### config.mk
export PLATFORM = ihp-sg13g2
export DESIGN_NAME = mc_control_fsm_flat
export DESIGN_NICKNAME = d
export VERILOG_FILES = /design/src/rtl/mc_control_if.sv /design/src/rtl/mc_control_fsm.sv /design/src/flat_wrapper.sv
export SDC_FILE = /design/constraint.sdc
export NUM_CORES = 1
export LEC_CHECK = 0
export BUFFER_PORTS_ARGS = -buffer_cell sg13g2_buf_4
export CAP_MARGIN = 40
export CORE_AREA = 18 18 81 84
export CTS_CLUSTER_SIZE = 5
export DETAILED_ROUTE_END_ITERATION = 12
export DIE_AREA = 0 0 99 102
export PLACE_DENSITY = 0.74
export SLEW_MARGIN = 20
export SYNTH_ARGS = -nofsm -noshare
export SYNTH_HDL_FRONTEND = slang
export SYNTH_SLANG_ARGS = --single-unit
### constraint.sdc
create_clock -name clk -period 2.6 [get_ports clk]
set_input_delay 0.13 -clock clk [delete_from_list [all_inputs] [get_ports clk]]
set_output_delay 0.13 -clock clk [all_outputs]
set_load 0.005 [all_outputs]
### src/rtl/mc_control_if.sv
// ============================================================================
//  Module   : mc_control_if
//  Purpose  : Control/status bundle between the multicycle controller and the
//             16-bit datapath (opcode, flags, memory handshake, all selects).
//  Revision : 1.0  initial release
// ============================================================================
`default_nettype none

interface mc_control_if #(
  parameter int OP_W    = 4,
  parameter int STATE_W = 4
);
  logic [OP_W-1:0]    op;
  logic               zero;
  logic               mem_ready;

  logic               IRWrite;
  logic               PCWrite;
  logic               PCWriteCond;
  logic               AWrite;
  logic               BWrite;
  logic               ALUOutWrite;
  logic               MDWrite;
  logic               RegWrite;
  logic               MemRead;
  logic               MemWrite;
  logic               ReadAddr;
  logic [1:0]         ALUA;
  logic [1:0]         ALUB;
  logic [2:0]         ALUControl;
  logic [1:0]         PCSource;
  logic               RegDest;
  logic               MemToReg;
  logic               illegal_op;
  logic [STATE_W-1:0] state;

  modport master (
    input  op, zero, mem_ready,
    output IRWrite, PCWrite, PCWriteCond, AWrite, BWrite, ALUOutWrite,
           MDWrite, RegWrite, MemRead, MemWrite, ReadAddr, ALUA, ALUB,
           ALUControl, PCSource, RegDest, MemToReg, illegal_op, state
  );

  modport slave (
    output op, zero, mem_ready,
    input  IRWrite, PCWrite, PCWriteCond, AWrite, BWrite, ALUOutWrite,
           MDWrite, RegWrite, MemRead, MemWrite, ReadAddr, ALUA, ALUB,
           ALUControl, PCSource, RegDest, MemToReg, illegal_op, state
  );
endinterface

`default_nettype wire

### src/rtl/mc_control_fsm.sv
// ============================================================================
//  Module   : mc_control_fsm
//  Purpose  : Multicycle fetch/decode/execute/writeback controller with memory
//             ready handshake, branch qualifier, immediate ALU path and trap.
//  Revision : 1.0  initial release
// ============================================================================
`default_nettype none

module mc_control_fsm #(
  parameter int OP_W        = 4,
  parameter int TRAP_ENABLE = 1,
  parameter int STATE_W     = 4
) (
  input  wire logic      clk,
  input  wire logic      rst,
  mc_control_if.master   ctrl_if
);

  typedef enum logic [3:0] {
    S_FETCH    = 4'd0,
    S_DECODE   = 4'd1,
    S_R_EXEC   = 4'd2,
    S_R_WB     = 4'd3,
    S_MEM_ADDR = 4'd4,
    S_LW_RD    = 4'd5,
    S_LW_WB    = 4'd6,
    S_SW_WR    = 4'd7,
    S_BRANCH   = 4'd8,
    S_JUMP     = 4'd9,
    S_I_EXEC   = 4'd10,
    S_I_WB     = 4'd11,
    S_TRAP     = 4'd12
  } state_t;

  typedef struct packed {
    logic       pcwrite;
    logic       pcwcond;
    logic       awrite;
    logic       bwrite;
    logic       aluowrite;
    logic       regwrite;
    logic       memread;
    logic       memwrite;
    logic       readaddr;
    logic [1:0] alua;
    logic [1:0] alub;
    logic [2:0] aluc;
    logic [1:0] pcsrc;
    logic       regdest;
    logic       memtoreg;
  } ctl_t;

  // Moore portion of the control word for a given state.
  function automatic ctl_t f_decode(input state_t s);
    ctl_t c;
    c = '0;
    case (s)
      S_FETCH:    begin c.memread = 1'b1; c.alub = 2'd1; c.aluc = 3'd1; end
      S_DECODE:   begin c.awrite = 1'b1; c.bwrite = 1'b1; end
      S_R_EXEC:   begin c.alua = 2'd1; c.aluowrite = 1'b1; end
      S_R_WB:     begin c.regwrite = 1'b1; end
      S_MEM_ADDR, S_I_EXEC:
                  begin c.alua = 2'd1; c.alub = 2'd2; c.aluc = 3'd1; c.aluowrite = 1'b1; end
      S_LW_RD:    begin c.memread = 1'b1; c.readaddr = 1'b1; end
      S_LW_WB:    begin c.regwrite = 1'b1; c.regdest = 1'b1; c.memtoreg = 1'b1; end
      S_SW_WR:    begin c.memwrite = 1'b1; c.readaddr = 1'b1; end
      S_BRANCH:   begin c.alua = 2'd1; c.aluc = 3'd2; c.pcwcond = 1'b1; c.pcsrc = 2'd1; end
      S_JUMP:     begin c.pcwrite = 1'b1; c.pcsrc = 2'd2; end
      S_I_WB:     begin c.regwrite = 1'b1; c.regdest = 1'b1; end
      S_TRAP:     begin c.pcwrite = 1'b1; c.pcsrc = 2'd3; end
      default:    c = '0;
    endcase
    return c;
  endfunction

  logic [OP_W-1:0] w_op;
  logic [3:0]      w_op_lo;
  logic            w_hi_nz;
  logic            w_illegal;
  logic            w_rdy;
  logic            w_run;
  logic            w_fetch;
  state_t          w_next;

  state_t          r_state;
  ctl_t            r_ctl;
  logic            r_illegal;

  assign w_op    = ctrl_if.op;
  assign w_op_lo = w_op[3:0];
  assign w_rdy   = ctrl_if.mem_ready;

  generate
    if (OP_W > 4) begin : g_op_hi
      assign w_hi_nz = |w_op[OP_W-1:4];
    end else begin : g_op_narrow
      assign w_hi_nz = 1'b0;
    end
  endgenerate

  assign w_illegal = w_hi_nz | (w_op_lo > 4'd5);

  always_comb begin
    w_next = S_FETCH;
    case (r_state)
      S_FETCH:    w_next = w_rdy ? S_DECODE : S_FETCH;
      S_DECODE: begin
        if (w_illegal) begin
          w_next = (TRAP_ENABLE != 0) ? S_TRAP : S_FETCH;
        end else begin
          case (w_op_lo)
            4'd0:       w_next = S_R_EXEC;
            4'd1, 4'd2: w_next = S_MEM_ADDR;
            4'd3:       w_next = S_BRANCH;
            4'd4:       w_next = S_JUMP;
            4'd5:       w_next = S_I_EXEC;
            default:    w_next = S_FETCH;
          endcase
        end
      end
      S_R_EXEC:   w_next = S_R_WB;
      S_MEM_ADDR: w_next = (w_op == OP_W'(1)) ? S_LW_RD : S_SW_WR;
      S_LW_RD:    w_next = w_rdy ? S_LW_WB : S_LW_RD;
      S_SW_WR:    w_next = w_rdy ? S_FETCH : S_SW_WR;
      S_I_EXEC:   w_next = S_I_WB;
      default:    w_next = S_FETCH;
    endcase
  end

  // Selects leave reset already holding the FETCH word so the first fetch is
  // not delayed; enables and strobes are separately masked while rst is high.
  always_ff @(posedge clk or posedge rst) begin
    if (rst) begin
      r_state   <= S_FETCH;
      r_ctl     <= f_decode(S_FETCH);
      r_illegal <= 1'b0;
    end else begin
      r_state <= w_next;
      r_ctl   <= f_decode(w_next);
      if (r_state == S_DECODE && w_illegal) begin
        r_illegal <= 1'b1;
      end
    end
  end

  assign w_run   = ~rst;
  assign w_fetch = (r_state == S_FETCH);

  assign ctrl_if.IRWrite     = w_run & w_fetch & w_rdy;
  assign ctrl_if.PCWrite     = w_run & (r_ctl.pcwrite | (w_fetch & w_rdy));
  assign ctrl_if.PCWriteCond = w_run & r_ctl.pcwcond;
  assign ctrl_if.AWrite      = w_run & r_ctl.awrite;
  assign ctrl_if.BWrite      = w_run & r_ctl.bwrite;
  assign ctrl_if.ALUOutWrite = w_run & r_ctl.aluowrite;
  assign ctrl_if.MDWrite     = w_run & (r_state == S_LW_RD) & w_rdy;
  assign ctrl_if.RegWrite    = w_run & r_ctl.regwrite;
  assign ctrl_if.MemRead     = w_run & r_ctl.memread;
  assign ctrl_if.MemWrite    = w_run & r_ctl.memwrite;
  assign ctrl_if.ReadAddr    = r_ctl.readaddr;
  assign ctrl_if.ALUA        = r_ctl.alua;
  assign ctrl_if.ALUB        = r_ctl.alub;
  assign ctrl_if.ALUControl  = r_ctl.aluc;
  assign ctrl_if.PCSource    = r_ctl.pcsrc;
  assign ctrl_if.RegDest     = r_ctl.regdest;
  assign ctrl_if.MemToReg    = r_ctl.memtoreg;
  assign ctrl_if.illegal_op  = r_illegal;
  assign ctrl_if.state       = STATE_W'(r_state);

endmodule

`default_nettype wire

### src/flat_wrapper.sv
// flat-port wrapper written by rule: the top's interface ports become plain ports
module mc_control_fsm_flat 
#(
  parameter int OP_W        = 4,
  parameter int TRAP_ENABLE = 1,
  parameter int STATE_W     = 4
)
  (clk, rst, ctrl_if_op, ctrl_if_zero, ctrl_if_mem_ready, ctrl_if_IRWrite, ctrl_if_PCWrite, ctrl_if_PCWriteCond, ctrl_if_AWrite, ctrl_if_BWrite, ctrl_if_ALUOutWrite, ctrl_if_MDWrite, ctrl_if_RegWrite, ctrl_if_MemRead, ctrl_if_MemWrite, ctrl_if_ReadAddr, ctrl_if_ALUA, ctrl_if_ALUB, ctrl_if_ALUControl, ctrl_if_PCSource, ctrl_if_RegDest, ctrl_if_MemToReg, ctrl_if_illegal_op, ctrl_if_state);
  mc_control_if #(.OP_W(OP_W), .STATE_W(STATE_W)) ctrl_if_i ();
  input  wire logic clk;
  input  wire logic rst;
  input wire logic [$bits(ctrl_if_i.op)-1:0] ctrl_if_op;
  input wire logic [$bits(ctrl_if_i.zero)-1:0] ctrl_if_zero;
  input wire logic [$bits(ctrl_if_i.mem_ready)-1:0] ctrl_if_mem_ready;
  output wire logic [$bits(ctrl_if_i.IRWrite)-1:0] ctrl_if_IRWrite;
  output wire logic [$bits(ctrl_if_i.PCWrite)-1:0] ctrl_if_PCWrite;
  output wire logic [$bits(ctrl_if_i.PCWriteCond)-1:0] ctrl_if_PCWriteCond;
  output wire logic [$bits(ctrl_if_i.AWrite)-1:0] ctrl_if_AWrite;
  output wire logic [$bits(ctrl_if_i.BWrite)-1:0] ctrl_if_BWrite;
  output wire logic [$bits(ctrl_if_i.ALUOutWrite)-1:0] ctrl_if_ALUOutWrite;
  output wire logic [$bits(ctrl_if_i.MDWrite)-1:0] ctrl_if_MDWrite;
  output wire logic [$bits(ctrl_if_i.RegWrite)-1:0] ctrl_if_RegWrite;
  output wire logic [$bits(ctrl_if_i.MemRead)-1:0] ctrl_if_MemRead;
  output wire logic [$bits(ctrl_if_i.MemWrite)-1:0] ctrl_if_MemWrite;
  output wire logic [$bits(ctrl_if_i.ReadAddr)-1:0] ctrl_if_ReadAddr;
  output wire logic [$bits(ctrl_if_i.ALUA)-1:0] ctrl_if_ALUA;
  output wire logic [$bits(ctrl_if_i.ALUB)-1:0] ctrl_if_ALUB;
  output wire logic [$bits(ctrl_if_i.ALUControl)-1:0] ctrl_if_ALUControl;
  output wire logic [$bits(ctrl_if_i.PCSource)-1:0] ctrl_if_PCSource;
  output wire logic [$bits(ctrl_if_i.RegDest)-1:0] ctrl_if_RegDest;
  output wire logic [$bits(ctrl_if_i.MemToReg)-1:0] ctrl_if_MemToReg;
  output wire logic [$bits(ctrl_if_i.illegal_op)-1:0] ctrl_if_illegal_op;
  output wire logic [$bits(ctrl_if_i.state)-1:0] ctrl_if_state;
  assign ctrl_if_i.op = ctrl_if_op;
  assign ctrl_if_i.zero = ctrl_if_zero;
  assign ctrl_if_i.mem_ready = ctrl_if_mem_ready;
  assign ctrl_if_IRWrite = ctrl_if_i.IRWrite;
  assign ctrl_if_PCWrite = ctrl_if_i.PCWrite;
  assign ctrl_if_PCWriteCond = ctrl_if_i.PCWriteCond;
  assign ctrl_if_AWrite = ctrl_if_i.AWrite;
  assign ctrl_if_BWrite = ctrl_if_i.BWrite;
  assign ctrl_if_ALUOutWrite = ctrl_if_i.ALUOutWrite;
  assign ctrl_if_MDWrite = ctrl_if_i.MDWrite;
  assign ctrl_if_RegWrite = ctrl_if_i.RegWrite;
  assign ctrl_if_MemRead = ctrl_if_i.MemRead;
  assign ctrl_if_MemWrite = ctrl_if_i.MemWrite;
  assign ctrl_if_ReadAddr = ctrl_if_i.ReadAddr;
  assign ctrl_if_ALUA = ctrl_if_i.ALUA;
  assign ctrl_if_ALUB = ctrl_if_i.ALUB;
  assign ctrl_if_ALUControl = ctrl_if_i.ALUControl;
  assign ctrl_if_PCSource = ctrl_if_i.PCSource;
  assign ctrl_if_RegDest = ctrl_if_i.RegDest;
  assign ctrl_if_MemToReg = ctrl_if_i.MemToReg;
  assign ctrl_if_illegal_op = ctrl_if_i.illegal_op;
  assign ctrl_if_state = ctrl_if_i.state;
  mc_control_fsm #(.OP_W(OP_W), .TRAP_ENABLE(TRAP_ENABLE), .STATE_W(STATE_W)) u_core (.clk(clk), .rst(rst), .ctrl_if(ctrl_if_i));
endmodule
Word level (Yosys, flattened, before mapping)
Index checks and enable logic that the tools add are counted.
{"block": "word_totals", "elab_cells": 91, "register_bits": 23, "input_bits": 8, "output_inout_bits": 27}
{"block": "classes", "n_eq_ne": 23, "order_cmp": 1, "n_bitwise": 15, "muxes": 21, "n_reduce_logical": 14}
{"cell": "$eq 4x3->1 const B", "count": 9}
{"cell": "$pmux 4 s7", "count": 1}
{"cell": "$eq 4x4->1 const B", "count": 6}
{"cell": "$eq 4x2->1 const B", "count": 5}
{"cell": "$pmux 4 s5", "count": 1}
{"cell": "$and 1x1->1", "count": 13}
{"cell": "$eq 4x1->1 const B", "count": 3}
{"cell": "$logic_not 4->1", "count": 3}
{"cell": "$reduce_or 2->1", "count": 6}
{"cell": "$mux 1", "count": 11}
{"cell": "$reduce_or 3->1", "count": 3}
{"cell": "$pmux 2 s2", "count": 2}
{"cell": "$mux 2", "count": 3}
{"cell": "$pmux 2 s3", "count": 1}
{"cell": "$gt 4x3->1 const B", "count": 1}
{"cell": "$mux 4", "count": 1}
{"cell": "$reduce_or 4->1", "count": 1}
{"cell": "$mux 3", "count": 1}
{"cell": "$logic_and 1x1->1", "count": 1}
{"cell": "$not 1->1", "count": 1}
{"cell": "$or 1x1->1", "count": 1}

Longest topological paths before layout
Gate-level depths: netlist (run 1).
{"block": "logic_depth", "depth_word": 8, "ltp_mapped": 7}

Worst setup path after synthesis (run 1)
Ideal clock, no wire load.
{"block": "synth_timing", "path_type": "reg-to-reg", "startpoint": "register u_core.r_state[0], in the netlist u_core.ctrl_if.state[0]", "endpoint": "register u_core.r_ctl (netlist bit u_core.ctrl_if.ALUControl[0])", "t_arrival_ns": 1.013, "setup_ns": 0.119, "path_buffers": 0, "setup_slack_ns": 1.468, "required_ns": 2.481, "stages_incl_launch_ff": 7, "cell_sequence": "dfrbpq_1 -> inv_4 -> or4_2 -> o21ai_1 -> and2_1 -> nand2_2 -> a21o_1"}
{"block": "synth_via", "elab_chain_cells": 5, "elab_cells_between_ends": 14, "classes_between": "9 x eq/ne; 2 x mux; 3 x reduce/logical"}
{"element": "from (decl)", "line": "mc_control_fsm.sv:85", "rtl": "state_t r_state;"}
{"element": "from (signal assigned)", "line": "mc_control_fsm.sv:138", "rtl": "r_state <= w_next;"}
{"element": "$eq 4x4->1 (tied with other cells)", "line": "mc_control_fsm.sv:105", "rtl": "case (r_state)"}
{"element": "$pmux 4 s7 (*)", "line": "mc_control_fsm.sv:105"}
{"element": "named net u_core.w_next[3]", "line": "mc_control_fsm.sv:83", "rtl": "state_t w_next;"}
{"element": "$eq 4x3->1 (tied with other cells)", "line": "mc_control_fsm.sv:57", "rtl": "case (s)"}
{"element": "$reduce_or 3->1 (no source line)"}
{"element": "$pmux 2 s2 (*)", "line": "mc_control_fsm.sv:57"}
{"element": "to (signal assigned)", "line": "mc_control_fsm.sv:135", "rtl": "r_ctl <= f_decode(S_FETCH);"}
{"element": "to (signal assigned)", "line": "mc_control_fsm.sv:139", "rtl": "r_ctl <= f_decode(w_next);"}
{"element": "to (decl)", "line": "mc_control_fsm.sv:86", "rtl": "ctl_t r_ctl;"}
Mark *: on every way through the listed nets, which the timed path passes. The rest lies on a longest branch.
A chain may end at the register's enable or synchronous reset.

Final worst setup path (run 1)
{"block": "layout_timing", "startpoint": "register u_core.r_state[2], in the netlist u_core.ctrl_if.state[2]", "endpoint": "register u_core.r_ctl (netlist bit u_core.ctrl_if.ALUControl[0])"}
The elaborated chain is that of the path after synthesis.

==> metrics.txt, run 1 <==
Synth top area share=between 50% and 60%; post-cts resize count=0; Total GRT Usage=4.871%; total iterations of the first detailed-routing run=4; Setup CP Type=flop to flop; FP Rows=17; startpoint types=flop; Via Count=about 750; Synth-to-Final Area Change=25.44%; synthesized area=around 1700 um^2; reg2reg path depth=6; clock insertion delay at the later pin of the skew report=190 ps; FILL cells=211; clock power share=8.7%; Worst Clk Skew=between 9 and 10 ps; DRC Markers=0; vias per inst=roughly 5.5; max-fanout violation count=0; Switching Share=between 20% and 30%; Crit path depth=6; FF+latch count, synth=20; measured slew at the worst slew-check pin=between 300 and 400 ps; end of the worst hold path=u_core.r_ctl[17]; top cell family by delay on the critical path=simple AND/OR/NAND/NOR gates; RR Endpoint=u_core.ctrl_if.ALUControl[0]; clock slew at reported path FFs=60 ps; share of layout cells above drive strength 1=between 30% and 40%; final net count=146; post-synthesis sequential area ratio=~56%; clock sinks=20; setup ws final=1241 ps; Buffers & Inverters on Critical Path=1; routed length per instance=23.01 um; part of the power in registers=54.5%; Critical Path, Cell by Cell=inv_1, nor4_1, a22oi_1, nand3b_1, nand2b_1, a21o_1; crit share post-route=a little over half; antenna viol nets, final=0; Worst Setup End Kind=flop; Int Pwr=between 800 and 900 uW; post-route setup TNS=0 ps; Worst Setup SP=u_core.ctrl_if.state[2]; Final min period=1359 ps; r2r setup slk=between 1000 and 1500 ps; die width=99 um; I/O pin cnt=35; initial antenna violation count=0; Pleak=between 0.1 and 0.15 uW; post-CTS setup buffer count=0; first-pass GRT wire length=5.335 mm; final wirelength=roughly 3.1 mm; PortBufs=31; worst rel slew slack=86.67%; hold path depth=3; fin cells=approximately 140; RSZ-0062 raised after global routing=no; synth warn=1; Slowest Stage Delay on Critical Path=approximately 300 ps; DIE HEIGHT=between 100 and 150 um; worst vdd ir=~1800 uV; initial core utilization=a little over two fifths; Final Hold Viols=0; Worst EP required=around 2700 ps; fin. max-slew vios=0; diode count=0; Die ar.=10100 um^2; top post-synthesis cells by area=dfrbpq_1, buf_1, nor2b_1; RD Place Congestion=roughly 0.45; maxcap violations=0; reg-to-reg critical path startpoint=u_core.ctrl_if.state[2]; hold_buf cts=0; Clock Tree Buf Depth=2; Max stage delay cell, worst path=nor4_1; FMAX=~0.74 GHz; CTS tree=built; Syn Area/Cell=roughly 16 um^2; dpl cells=~130; worst-path fanout max=8; setup violators final=0; combinational share of power=a little under two fifths; WP data arrival=about 1400 ps; Yosys cell types=28; vias in the first global route=between 800 and 900; DP Worst Slack=approximately 1300 ps; Mapped Cells=approximately 110; initial drt markers=69; final core occ=54.66%; Synth area leader=dfrbpq_1; status=finished clean; leading cell types in the layout, fill and taps excluded=buf_4, dfrbpq_1, inv_1; CTS Buf Count=5; Core ar.=between 4000 and 5000 um^2; Hold Startpoint=ctrl_if_mem_ready; tap cells=0; H-Tree Level Count=2; switching power total=about 310 uW; pin count of the biggest net entering global routing=9; hpwl dp=approximately 2.6 mm; Clock Tree Root=buf_2; most common cell after layout, fill and taps aside=buf_4; Power Dens Cells=approximately 530 nW/um^2; total grt overflow=0; Hold Crit Class=input port to flop
## layout make-up
type	count	area [um^2]	area share, %
sequential	20	979.8	44.70
multi-input combinational	62	602.4	27.48
timing repair buffer	35	479.0	21.85
inverter	12	70.76	3.228
clock buffer	5	45.36	2.070
tie	2	14.52	0.6623
## worst register-to-register path: cells and delay by family, from the launching register on
kind | cells | stage delay, ps
AND/OR/NAND/NOR | 3 | 550
flip-flops | 1 | 280
AO/OA/AOI/OAI | 2 | 270
buffers and inverters | 1 | 140
## worst max-delay path by stage
stage                                        end  slack [ps]
floorplan           u_core.ctrl_if.ALUControl[0]        1470
global placement    u_core.ctrl_if.ALUControl[0]        1330
detailed placement        u_core.ctrl_if.ALUA[0]        1280
CTS                       u_core.ctrl_if.ALUA[0]        1250
global route        u_core.ctrl_if.ALUControl[0]        1070
finish              u_core.ctrl_if.ALUControl[0]        1240
## cells in the mapped netlist, drive strengths merged
master   n
a21o     1
or4      1
xnor2    1
nand3    2
dfrbpq  20
nor2     8
and2     4
nand2    5
o21ai    5
or2      3
mux2     1
a22oi    1
or3      1
buf     12
a221oi   1
nor3     2
nand4    4
nor4     2
a21oi    5
nand2b   6
tielo    1
inv     12
nor2b    8
nand3b   1
## cell families after synthesis
logic type / share of synthesized area (%)
buffers and inverters: 9.034
multiplexers: 1.038
AND/OR/NAND/NOR: 25.23
other: 0.4154
AO/OA/AOI/OAI: 7.371
XOR/XNOR: 0.8308
flip-flops: 56.08
## routing by layer
layer   up-vias  routed length, um  GRT usage (%)
Metal1      413                  -              -
Metal2      324               1904          13.96
Metal3        8               1208          6.317
Metal4        0                 17              0
Metal5        -                  0              0
## power groups by stage
| stage | clock network (uW) | registers (uW) | logic (uW) |
|---|---|---|---|
| 2_1_floorplan | 0 | 628 | 257 |
| 3_5_place_dp | 0 | 638 | 433 |
| 5_1_grt | 114 | 639 | 484 |
| 3_3_place_gp | 0 | 635 | 422 |
| 6_report | 100 | 632 | 426 |
| 4_1_cts | 102 | 631 | 433 |
## through the flow
step / hold WS, ps / total power, uW / instance area (um^2)
after global routing: 152.1 / 1237 / 2192
after detailed placement: 282.3 / 1071 / 2146
final: 148.8 / 1158 / 2192
after global placement: 276.8 / 1057 / 2146
after floorplan: 246.2 / 884.6 / 1755
after CTS: 151.5 / 1167 / 2192
## state kept, by name (all words and copies together) (netlist names), 2 cells and up
register	cells
u_core.ctrl_if.PCSource	2
u_core.ctrl_if.ALUB	2
u_core.ctrl_if.state	4
u_core.r_ctl	5
u_core.ctrl_if.ALUControl	2
Note: power is estimated with default switching activity, not from simulation.
==> run 2: changes to the inputs <==
ABC_AREA = 1   (was not set)
PLACE_DENSITY = 0.76   (was 0.74)
clock period = 1.4 ns   (was 2.6 ns; I/O delays follow)
==> metrics.txt, run 2 <==
Worst Setup End Kind=flop; first-pass GRT wire length=roughly 5.4 mm; startpoint types=flop; maxcap violations=0; Setup CP Type=flop to flop; H-Tree Level Count=2; synth warn=1; Mapped Cells=about 130; Synth top cells by count=nand2_1, inv_1, dfrbpq_1, nor2_1, buf_1; share of layout cells above drive strength 1=about a quarter; FP Rows=17; clock power share=just under 9%; clock insertion delay at the later pin of the skew report=190 ps; hold path depth=3; Min Hold Slack=between 60 and 70 ps; leading cell types in the layout, fill and taps excluded=buf_4, nand2_1, inv_1; Metal4 routed WL=26 um; max-fanout violation count=0; RD Place Congestion=between 0.4 and 0.5; FMAX=0.8579 GHz; post-synthesis sequential area ratio=53.63%; most frequent cell after synthesis=nand2_1; setup ws final=roughly 230 ps; largest reg by FF count=u_core.r_ctl; CTS Buf Count=5; initial core utilization=roughly 46%; final instance area=about 2300 um^2; DIE HEIGHT=roughly 100 um; Yosys cell types=17; setup violators final=0; hpwl dp=2.652 mm; Buffers & Inverters on Critical Path=1; RR Endpoint=u_core.ctrl_if.ALUB[1]; Clock Tree Buf Depth=2; Slowest Stage Delay on Critical Path=250 ps; initial antenna violation count=0; Synth Flop Type=dfrbpq_1; I/O pin cnt=35; Final min period=1166 ps; Syn Area/Cell=~14 um^2; RSZ-0062 raised after global routing=no; combinational share of power=35.8%; tap cells=0; xor and xnor area share after synthesis=0%; die width=99 um; dpl cells=about 160; FILL cells=between 200 and 250; status=finished clean; Crit path depth=9; Synth top area share=a little over half; antenna viol nets, final=0; most common cell after layout, fill and taps aside=buf_4; PortBufs=31; post-route setup TNS=0 ps; Final Hold Viols=0; top post-synthesis cells by area=dfrbpq_1, nand2_1, nor2_1; FF/Latch Area=approximately 980 um^2; r2r setup slk=~230 ps; Pleak=0.1239 uW; Multi-input gate area=around 640 um^2; total grt overflow=0; Hold Crit Class=input port to flop; Via Count=between 800 and 900; post-CTS setup buffer count=0; post-cts resize count=0; vias in the first global route=892; diode count=0; Largest register FFs=5; reg2reg path depth=9; routed length per instance=~20 um; synthesized area=about 1800 um^2; worst rel slew slack=91.35%; placed inst area=roughly 2200 um^2; part of the power in registers=a little under three fifths; fin cells=around 160; Clock Tree Root=buf_2; vias per inst=4.994; final net count=172; worst-path fanout max=6; most frequent CP cell=nand2_1; simple-gate portion of the synthesized area=31.68%; final wirelength=about 3.2 mm; Die ar.=between 10000 and 15000 um^2; clock slew at reported path FFs=approximately 50 ps; switching power total=around 560 uW; Synth area leader=dfrbpq_1; Critical Path, Cell by Cell=inv_1, nor2_1, nand2_1, nor2b_1, nor2_2, nand3_1, nor2b_1, nand2_1, nand2_1; measured slew at the worst slew-check pin=~220 ps; largest family of logic cells by synthesized area=simple AND/OR/NAND/NOR gates; pin count of the biggest net entering global routing=9; Synth-to-Final Area Change=24.73%; clock sinks=20; CTS tree=built; worst vdd ir=just over 6000 uV; hold_buf cts=0; Metal3 wire len=roughly 1.3 mm; top cell family by delay on the critical path=simple AND/OR/NAND/NOR gates; end of the worst hold path=u_core.ctrl_if.MemToReg; Core ar.=roughly 4000 um^2; DP Worst Slack=~280 ps; Int Pwr=1519 uW; Hold Startpoint=ctrl_if_mem_ready; fin. max-slew vios=0; Total GRT Usage=4.985%; total iterations of the first detailed-routing run=4; WP data arrival=approximately 1200 ps; mux share of post-synthesis cell area=0%; FF+latch count, synth=20; Worst Clk Skew=roughly 7 ps; crit share post-route=~83%; Metal2 WL=about 1.9 mm; initial drt markers=51; compound-cell area share of the yosys netlist=3.275%; Worst EP required=1480 ps; reg-to-reg critical path startpoint=u_core.ctrl_if.state[0]; Power Dens Cells=just over 900 nW/um^2; DRC Markers=0; Max stage delay cell, worst path=dfrbpq_1; Switching Share=between 20% and 30%
==> run 2: changes by cell type after synthesis, sizes merged, moves of 5 or more <==
cell    change
nor2       +15
nand2      +25
nand2b      -5
inv        +10
==> run 2: power by group through the flow <==
stage	Clock, uW	Combinational, uW	Sequential, uW
5_1_grt	215	844	1160
4_1_cts	189	759	1150
3_5_place_dp	0	753	1160
2_1_floorplan	0	428	1140
3_3_place_gp	0	734	1160
6_report	183	742	1150
==> run 2: worst register-to-register path, delay by kind of cell (launching register included) <==
family	cells	stage delay [ps]
buf+inv	1	50
simple gates	8	750
flops	1	250
==> run 2: kinds of logic (layout without fill, tap and decap cells) <==
logic type	Yosys count	count (layout)
other	1	2
and+or+nand+nor	72	72
buffers and inverters	33	62
AOI/OAI and AO/OA	6	6
DFF	20	20
==> run 2: worst max path at each step <==
stage	startpoint	to
floorplan	u_core.ctrl_if.state[0]	u_core.ctrl_if.ALUB[1]
global placement	u_core.ctrl_if.state[3]	u_core.ctrl_if.ALUA[0]
detailed placement	u_core.ctrl_if.state[0]	u_core.ctrl_if.ALUControl[0]
CTS	u_core.ctrl_if.state[1]	u_core.ctrl_if.ALUA[0]
global route	u_core.ctrl_if.state[0]	ctrl_if_PCWrite
finish	u_core.ctrl_if.state[0]	u_core.ctrl_if.ALUB[1]
==> run 2: final cells by class <==
cell class | count | area share (%)
clock buffer | 5 | 1.990
inverter | 22 | 5.334
tie | 2 | 0.6369
timing repair buffer | 35 | 21.02
sequential | 20 | 42.99
multi-input combinational | 78 | 28.03
==> run 2: per-stage QoR <==
step,total power (uW),utilization [%]
6_report,2075,56.83
5_1_grt,2223,56.83
4_1_cts,2098,56.83
3_5_place_dp,1916,55.70
3_3_place_gp,1892,55.70
2_1_floorplan,1572,-
==> run 2: metal layers <==
layer   vias up  GRT usage, %  share of wire, %
Metal5        -             0                 0
Metal3        7         6.949                39
Metal1      459             -                 -
Metal4        0             0              0.80
Metal2      343         13.68                60
